**src/rtl/imu_burst_sequencer.sv**
```systemverilog
// imu_burst_sequencer
// Drives an I2C byte-level master to read a burst of IMU registers. After
// reset the sensor is configured once (INIT_REG <= INIT_VAL). Each frame then
// writes REG_START, reads BURST_LEN bytes and presents each one on data/address
// with a one-clk load strobe. NACKs and early STOPs are retried up to
// MAX_RETRY times before the block parks in ERROR.
//
// Ports
//   clk, reset            : system clock, synchronous active-high reset
//   internal_clk          : tick enable; the sequencer only advances on ticks
//   start, clear_err      : frame request / leave ERROR (sampled on ticks)
//   queued, nack, stop    : I2C master handshake status
//   data_valid, data_in   : read byte from the master
//   data_out              : byte to transmit
//   write_enable          : write request to the master
//   read_enable           : read request (low while the last byte is read)
//   address, data, load   : captured sample index/byte and its strobe
//   completed             : one-clk strobe when a frame finishes cleanly
//   busy, error           : status
//   retry_cnt             : retries used in the current frame
//   frame_count           : good frames since reset (wraps)
module imu_burst_sequencer #(
    parameter logic [7:0] INIT_REG    = 8'h6B,
    parameter logic [7:0] INIT_VAL    = 8'h00,
    parameter logic [7:0] REG_START   = 8'h3B,
    parameter int         BURST_LEN   = 14,
    parameter int         MAX_RETRY   = 3,
    parameter int         AUTO_PERIOD = 0,
    localparam int        IDX_W       = $clog2(BURST_LEN + 1)
) (
    input  logic             clk,
    input  logic             reset,
    input  logic             internal_clk,
    input  logic             start,
    input  logic             clear_err,
    input  logic             queued,
    input  logic             nack,
    input  logic             stop,
    input  logic             data_valid,
    input  logic [7:0]       data_in,
    output logic [7:0]       data_out,
    output logic             write_enable,
    output logic             read_enable,
    output logic [IDX_W-1:0] address,
    output logic [7:0]       data,
    output logic             load,
    output logic             completed,
    output logic             busy,
    output logic             error,
    output logic [1:0]       retry_cnt,
    output logic [15:0]      frame_count
);

    localparam int AUTO_W = (AUTO_PERIOD > 2) ? $clog2(AUTO_PERIOD) : 1;

    typedef enum logic [2:0] {
        S_IDLE,
        S_INIT_REG,
        S_INIT_VAL,
        S_READ_ADDR,
        S_READ_DATA,
        S_DONE,
        S_ERROR
    } state_t;

    state_t            state_reg;
    logic              init_done_reg;
    logic [AUTO_W-1:0] auto_cnt_reg;
    logic [IDX_W-1:0]  index_reg;
    logic [7:0]        data_out_reg;
    logic              write_enable_reg;
    logic              read_enable_reg;
    logic [IDX_W-1:0]  address_reg;
    logic [7:0]        data_reg;
    logic              load_reg;
    logic              completed_reg;
    logic [1:0]        retry_cnt_reg;
    logic [15:0]       frame_count_reg;

    logic              auto_fire;
    logic              trigger;
    logic              active;
    logic              burst_full;
    logic              fail_event;
    logic              retry_ok;
    logic [IDX_W-1:0]  index_inc;
    state_t            restart_state;

    generate
        if (AUTO_PERIOD > 0) begin : g_auto
            assign auto_fire = (auto_cnt_reg == AUTO_W'(AUTO_PERIOD - 1));
        end else begin : g_no_auto
            assign auto_fire = 1'b0;
        end
    endgenerate

    assign trigger       = start | auto_fire;
    assign active        = (state_reg == S_INIT_REG) || (state_reg == S_INIT_VAL) ||
                           (state_reg == S_READ_ADDR) || (state_reg == S_READ_DATA);
    assign burst_full    = (index_reg == IDX_W'(BURST_LEN));
    // nack wins over everything; a STOP before the burst is full is a failed
    // transfer, but only when no byte arrives on the same tick (data has priority).
    assign fail_event    = active && (nack || ((state_reg == S_READ_DATA) && !data_valid &&
                                               stop && !burst_full));
    assign retry_ok      = (32'(retry_cnt_reg) < MAX_RETRY);
    assign restart_state = init_done_reg ? S_READ_ADDR : S_INIT_REG;
    assign index_inc     = index_reg + 1'b1;

    always_ff @(posedge clk) begin
        if (reset) begin
            state_reg        <= S_IDLE;
            init_done_reg    <= 1'b0;
            auto_cnt_reg     <= '0;
            index_reg        <= '0;
            data_out_reg     <= 8'h00;
            write_enable_reg <= 1'b0;
            read_enable_reg  <= 1'b0;
            address_reg      <= '0;
            data_reg         <= 8'hFF;
            load_reg         <= 1'b0;
            completed_reg    <= 1'b0;
            retry_cnt_reg    <= 2'd0;
            frame_count_reg  <= 16'd0;
        end else begin
            // Strobes last exactly one clk, independent of the tick enable.
            load_reg      <= 1'b0;
            completed_reg <= 1'b0;
            if (internal_clk) begin
                auto_cnt_reg <= '0;
                if (fail_event) begin
                    write_enable_reg <= 1'b0;
                    read_enable_reg  <= 1'b0;
                    if (retry_ok) begin
                        retry_cnt_reg <= retry_cnt_reg + 1'b1;
                        state_reg     <= restart_state;
                    end else begin
                        state_reg <= S_ERROR;
                    end
                end else begin
                    case (state_reg)
                        S_IDLE: begin
                            if (trigger) begin
                                retry_cnt_reg    <= 2'd0;
                                write_enable_reg <= 1'b1;
                                if (init_done_reg) begin
                                    data_out_reg <= REG_START;
                                    state_reg    <= S_READ_ADDR;
                                end else begin
                                    data_out_reg <= INIT_REG;
                                    state_reg    <= S_INIT_REG;
                                end
                            end else begin
                                auto_cnt_reg <= auto_cnt_reg + 1'b1;
                            end
                        end
                        S_INIT_REG: begin
                            write_enable_reg <= 1'b1;
                            if (queued) begin
                                data_out_reg <= INIT_VAL;
                                state_reg    <= S_INIT_VAL;
                            end else begin
                                data_out_reg <= INIT_REG;
                            end
                        end
                        S_INIT_VAL: begin
                            if (queued) begin
                                write_enable_reg <= 1'b0;
                                init_done_reg    <= 1'b1;
                                state_reg        <= S_READ_ADDR;
                            end
                        end
                        S_READ_ADDR: begin
                            if (queued) begin
                                write_enable_reg <= 1'b0;
                                // A one-byte burst is its own last byte, so no ACK-read.
                                read_enable_reg  <= (BURST_LEN > 1);
                                index_reg        <= '0;
                                state_reg        <= S_READ_DATA;
                            end else begin
                                data_out_reg     <= REG_START;
                                write_enable_reg <= 1'b1;
                                read_enable_reg  <= 1'b0;
                            end
                        end
                        S_READ_DATA: begin
                            if (data_valid) begin
                                if (!burst_full) begin
                                    data_reg    <= data_in;
                                    address_reg <= index_reg;
                                    index_reg   <= index_inc;
                                    load_reg    <= 1'b1;
                                    // Drop the read request ahead of the final byte so the
                                    // master NACKs it.
                                    if ((index_inc == IDX_W'(BURST_LEN)) ||
                                        (index_inc == IDX_W'(BURST_LEN - 1))) begin
                                        read_enable_reg <= 1'b0;
                                    end
                                end
                            end else if (stop) begin
                                read_enable_reg <= 1'b0;
                                completed_reg   <= 1'b1;
                                frame_count_reg <= frame_count_reg + 16'd1;
                                state_reg       <= S_DONE;
                            end
                        end
                        S_DONE: begin
                            state_reg <= S_IDLE;
                        end
                        S_ERROR: begin
                            write_enable_reg <= 1'b0;
                            read_enable_reg  <= 1'b0;
                            if (clear_err) begin
                                init_done_reg <= 1'b0;
                                state_reg     <= S_IDLE;
                            end
                        end
                        default: begin
                            state_reg <= S_IDLE;
                        end
                    endcase
                end
            end
        end
    end

    assign data_out     = data_out_reg;
    assign write_enable = write_enable_reg;
    assign read_enable  = read_enable_reg;
    assign address      = address_reg;
    assign data         = data_reg;
    assign load         = load_reg;
    assign completed    = completed_reg;
    assign busy         = (state_reg != S_IDLE) && (state_reg != S_ERROR);
    assign error        = (state_reg == S_ERROR);
    assign retry_cnt    = retry_cnt_reg;
    assign frame_count  = frame_count_reg;

endmodule

```
**config.mk**
```make
export PLATFORM = asap7
export DESIGN_NAME = imu_burst_sequencer
export DESIGN_NICKNAME = d
export VERILOG_FILES = /design/src/rtl/imu_burst_sequencer.sv
export SDC_FILE = /design/constraint.sdc
export NUM_CORES = 1
export LEC_CHECK = 0
export ABC_CLOCK_PERIOD_IN_PS = 520
export BUFFER_PORTS_ARGS = -buffer_cell BUFx2_ASAP7_75t_R
export CAP_MARGIN = 20
export CORE_ASPECT_RATIO = 0.75
export CORE_MARGIN = 1.2
export CORE_UTILIZATION = 60
export CORNER = TC
export CTS_CLUSTER_DIAMETER = 10
export CTS_CLUSTER_SIZE = 25
export DETAILED_ROUTE_END_ITERATION = 6
export PLACE_DENSITY = 0.87
export SLEW_MARGIN = 40
export SYNTH_ARGS = -nofsm -noshare
export SYNTH_HDL_FRONTEND = slang
export SYNTH_SLANG_ARGS = --single-unit
```
**constraint.sdc**
```tcl
# times in ps, capacitances in fF
create_clock -name clk -period 520 [get_ports clk]
set_input_delay 52 -clock clk [delete_from_list [all_inputs] [get_ports clk]]
set_output_delay 52 -clock clk [all_outputs]
set_load 10 [all_outputs]
```
# After elaboration in Yosys (flattened, before gate mapping)
# Index checks and enable logic that the tools add are counted.
[op_classes]
add_sub_neg = 3
magnitude_cmp = 1
eq_ne = 27
mux = 41
bitwise_logic = 5
n_reduce_logical = 32
[op_table]
columns = ["cell", "n"]
rows = [
  ["3-bit two-way mux", 9],
  ["5-bit AND reduction", 5],
  ["8-bit case mux with 3 select lines", 1],
  ["3-bit != test, second input constant", 7],
  ["3-bit case mux with 6 select lines", 1],
  ["16-bit by 1-bit adder with 16-bit output, second input constant", 1],
  ["8-bit two-way mux", 2],
  ["1-bit two-way mux", 14],
  ["7-bit two-way mux", 2],
  ["2-bit != test, second input constant", 7],
  ["4-bit == test, second input constant", 3],
  ["4-bit two-way mux", 3],
  ["2-bit two-way mux", 5],
  ["5-bit OR reduction", 2],
  ["4-bit != test, second input constant", 2],
  ["4-bit case mux with 2 select lines", 1],
  ["4-bit AND reduction", 2],
  ["8-bit AND reduction", 1],
  ["2-bit nonzero test", 4],
  ["3-bit by 2-bit == test with 1-bit output, second input constant", 2],
  ["3-bit == test, second input constant", 2],
  ["6-bit AND reduction", 1],
  ["3-bit nonzero test", 2],
  ["6-bit nonzero test", 1],
  ["other kinds (16)", 29],
]
[word_totals]
ff_bits = 50
inputBits = 17
elab_cells = 121

# Depth between registers and ports, before layout
[depth]
depth_word = 8
ltp_mapped = 7

# Least setup slack after synthesis
# Ideal clock, no wire load.
[synth_timing]
kind = "register to register"
start = "register index_reg[2]"
end = "register data_out_reg[4], in the netlist data_out[4]"
setup_time_ps = 21.4
arrival_time_ps = 267.1
required_ps = 498.6
path_slack_ps = 231.5
stages_incl_launch_ff = 7
period_less_slack_ps = 288.5
path_cell_list = "DFFHQNx1 OR2x2 OR3x2 AO32x1 BUFx3 OR4x1 AOI21x1"
[synth_via]
elab_chain_len = 7
[synth_rtl]
columns = ["item", "line_no", "text"]
rows = [
  ["from (decl)", "69", "logic [IDX_W-1:0] index_reg;"],
  ["from (signal assigned)", "190", "index_reg <= index_inc;"],
  ["4-bit == test", "100", "assign burst_full = (index_reg == IDX_W'(BURST_LEN));"],
  ["1-bit zero test", "-", ""],
  ["1-bit logical AND", "104", "stop && !burst_full));"],
  ["1-bit logical OR", "103", "assign fail_event = active && (nack || ((state_reg == S_READ_DATA) && !data_valid &&"],
  ["1-bit logical AND", "103", ""],
  ["1-bit NOT (no source line)", "-", ""],
  ["5-bit AND reduction (no source line)", "-", ""],
  ["to (signal assigned)", "115", "data_out_reg <= 8'h00;"],
  ["to (signal assigned)", "146", "data_out_reg <= REG_START;"],
  ["to (signal assigned)", "149", "data_out_reg <= INIT_REG;"],
  ["to (decl)", "70", "logic [7:0] data_out_reg;"],
]
# No other way between the ends.
# A chain may end at the register's enable or synchronous reset.

# Worst setup path after layout
[layout_timing]
start = "register index_reg[0]"
end = "register data_out_reg[4], in the netlist data_out[4]"
# The elaborated chain is that of the path after synthesis.

==> flow_metrics.env <==
export IMPL_tns_ps=0
export IMPL_slew_viol_final=0
export IMPL_via_count=2998
export IMPL_portBuffers=58
export IMPL_drive_above_1_share=0.339
export IMPL_synthesis_area_sq_um=38.9
export IMPL_drc=0
export IMPL_dp_hpwl_um=577
export IMPL_dieArea_sq_um=110
export IMPL_clock_latency_ps=57
export IMPL_finalSetupViolCount=0
export IMPL_m2_length_um=292
export IMPL_critPathKind="reg2reg"
export IMPL_avgSynthCellArea_sq_um=0.119
export IMPL_cts_sinks=45
export IMPL_worst_ep_required_time_ps=561
export IMPL_hold_viol_final=0
export IMPL_ant_nets=0
export IMPL_rr_startpoint="index_reg[0]"
export IMPL_gr_usage_all_layers=0.0840
export IMPL_cts_repair_resized=0
export IMPL_antenna_cells=0
export IMPL_cts_setup_buffers=0
export IMPL_gr_total_overflow=0
export IMPL_critical_path_arrival_ps=409
export IMPL_crit_path_max_fanout=21
export IMPL_async_reset_ff_frac=0
export IMPL_yosysWarnings=1
export IMPL_grt_pass1_vias=2878
export IMPL_synthDistinctLibCells=32
export IMPL_m3_length_um=343
export IMPL_mostFrequentLayoutCells="BUFx2 (63), INVx1 (50), DFFHQNx1 (45), OR3x1 (32), AND2x2 (22)"
export IMPL_synth_cells=327
export IMPL_total_power_mw=0.215
export IMPL_drt_iter0_drc=92
export IMPL_gp_congestion=0.576
export IMPL_ys_flop_type="DFFHQNx1"
export IMPL_r2r_slack_ps=152
export IMPL_grt_first_pass_wirelength_um=1240
export IMPL_setup_worst_path_start="index_reg[0]"
export IMPL_relSlewSlack=0.443
export IMPL_critPathLaunchType="flop"
export IMPL_start_util=0.625
export IMPL_drt_vias_per_instance=7.05
export IMPL_die_h_um=9.38
export IMPL_htree_num_levels=2
export IMPL_clockBufferDepth=2
export IMPL_area_growth_pct=12.7
export IMPL_clkTransAtPathRegs_ps=42
export IMPL_largest_register_ffs=16
export IMPL_num_rows=25
export IMPL_cts_tree="built"
export IMPL_io_pins=61
export IMPL_path_cells="INVx1 > OR3x2 > AO32x1 > OR4x1 > AOI21x1"
export IMPL_finalClockSkew_ps=5.85
export IMPL_die_w_um=11.7
export IMPL_tightest_slew_ps=178
export IMPL_powerDensity_mw_per_mm2=4900
export IMPL_dr_wl_m4_um=74
export IMPL_wire_per_inst_um=1.76
export IMPL_final_common_cell="BUFx2"
export IMPL_status="completed"
export IMPL_grt_max_degree=31
export IMPL_path_delay_family="simple AND/OR/NAND/NOR gates"
export IMPL_r2r_end="data_out[4]"
export IMPL_numCtsBuffers=5
export IMPL_clock_root_buffer="BUFx2"
export IMPL_hold_class="in2reg"
export IMPL_rsz0062_at_grt="no"
export IMPL_drt_wl_total_um=750
export IMPL_timing_fmax_mhz=2720
export IMPL_maxCapViolations=0
export IMPL_fin_crit_sh=0.707
export IMPL_hold_buffers=0
export IMPL_reg2reg_depth=5
export IMPL_critPathSlowestCell="AO32x1"
export IMPL_final_net_count=392
export IMPL_worstSetupEndpointType="flop"
export IMPL_p_leak_nw=41.2
export IMPL_endpoint="data_out[4]"
export IMPL_cp_num_buf_inv=1
export IMPL_ir_worst_vdd_mv=1.87
export IMPL_first_pass_iters=4
export IMPL_cp_depth=5
export IMPL_ys_seq_area_frac=0.337
export IMPL_ys_seq_elements=45
export IMPL_final_min_clock_period_ps=368
export IMPL_cpPeakStageDelay_ps=90
export IMPL_fp_coreArea_sq_um=62.3
==> area by class of cell <==
class,instances,area [sq um]
multi-input cells,207,21.7
fillers,344,18.4
flip-flops and latches,45,13.1
repair buffers,63,4.67
inverters,51,2.25
well taps,50,1.46
clock buffers,6,0.569
tie cells,2,0.0875
clock inverters,1,0.0729
==> per-layer routing <==
layer | vias to the layer above | track usage | part of all wire
M6 | 0 | 0 | 0
M1 | 1210 | - | -
M4 | 39 | 0.0297 | 0.099
M5 | 0 | 0.0348 | 0.052
M2 | 1552 | 0.185 | 0.39
M7 | - | 0 | 0
M3 | 197 | 0.160 | 0.46
==> metrics by stage <==
stage | utilization | setup slack (ps) | hold slack (ps) | instance area [sq um] | cells
CTS | 0.704 | 158 | 31.0 | 43.9 | 425
finish | 0.704 | 152 | 30.4 | 43.9 | 425
detailed placement | 0.694 | 164 | 63.9 | 43.2 | 418
floorplan | - | 231 | 60.3 | 39.0 | 328
global route | 0.704 | 142 | 26.9 | 43.9 | 425
global placement | 0.694 | 170 | 63.7 | 43.2 | 418
==> logic make-up (layout without fill, tap and decap cells) <==
family                 after synthesis  after routing  share of synthesized area
AO/OA/AOI/OAI                       56             56                      0.172
XOR/XNOR                            10             10                     0.0412
buffers and inverters               74            121                      0.105
flip-flops                          45             45                      0.337
other                                1              2                    0.00112
AND/OR/NAND/NOR                    141            141                      0.343
==> synth_stat cells, types with 10 or more instances <==
library cell	number	area, sq um
DFFHQNx1	45	13.1
INVx1	50	2.19
OR4x1	14	1.43
AND3x1	18	1.57
AO21x1	13	1.14
XNOR2x2	10	1.60
OR5x1	11	1.28
NOR2x1	14	1.22
OAI21x1	13	1.52
AND2x2	22	1.92
OR3x1	32	2.80
NAND2x1	14	1.22
BUFx2	19	1.39
==> worst min path at each step <==
stage	slack (ps)	startpoint	to	cells after the start
CTS	31	data_in[4]	data[4]	3
finish	30	data_in[6]	data[6]	3
global route	27	data_in[4]	data[4]	3
global placement	64	data_out[4]	data_out[4]	3
floorplan	60	init_done_reg	init_done_reg	1
detailed placement	64	data_out[4]	data_out[4]	3
==> worst register-to-register path: stages (launching register included) <==
cell      delay [ps]
DFFHQNx1          90
INVx1             35
OR3x2             54
AO32x1            90
OR4x1             69
AOI21x1           13
==> report_power, final <==
group          leakage [nW]  total [mW]  internal (mW)  switching, mW
Combinational          30.7      0.0565         0.0179         0.0387
Sequential             9.82       0.107          0.105        0.00124
Clock                 0.725      0.0517         0.0187         0.0330
(Power assumes the default switching activity.)
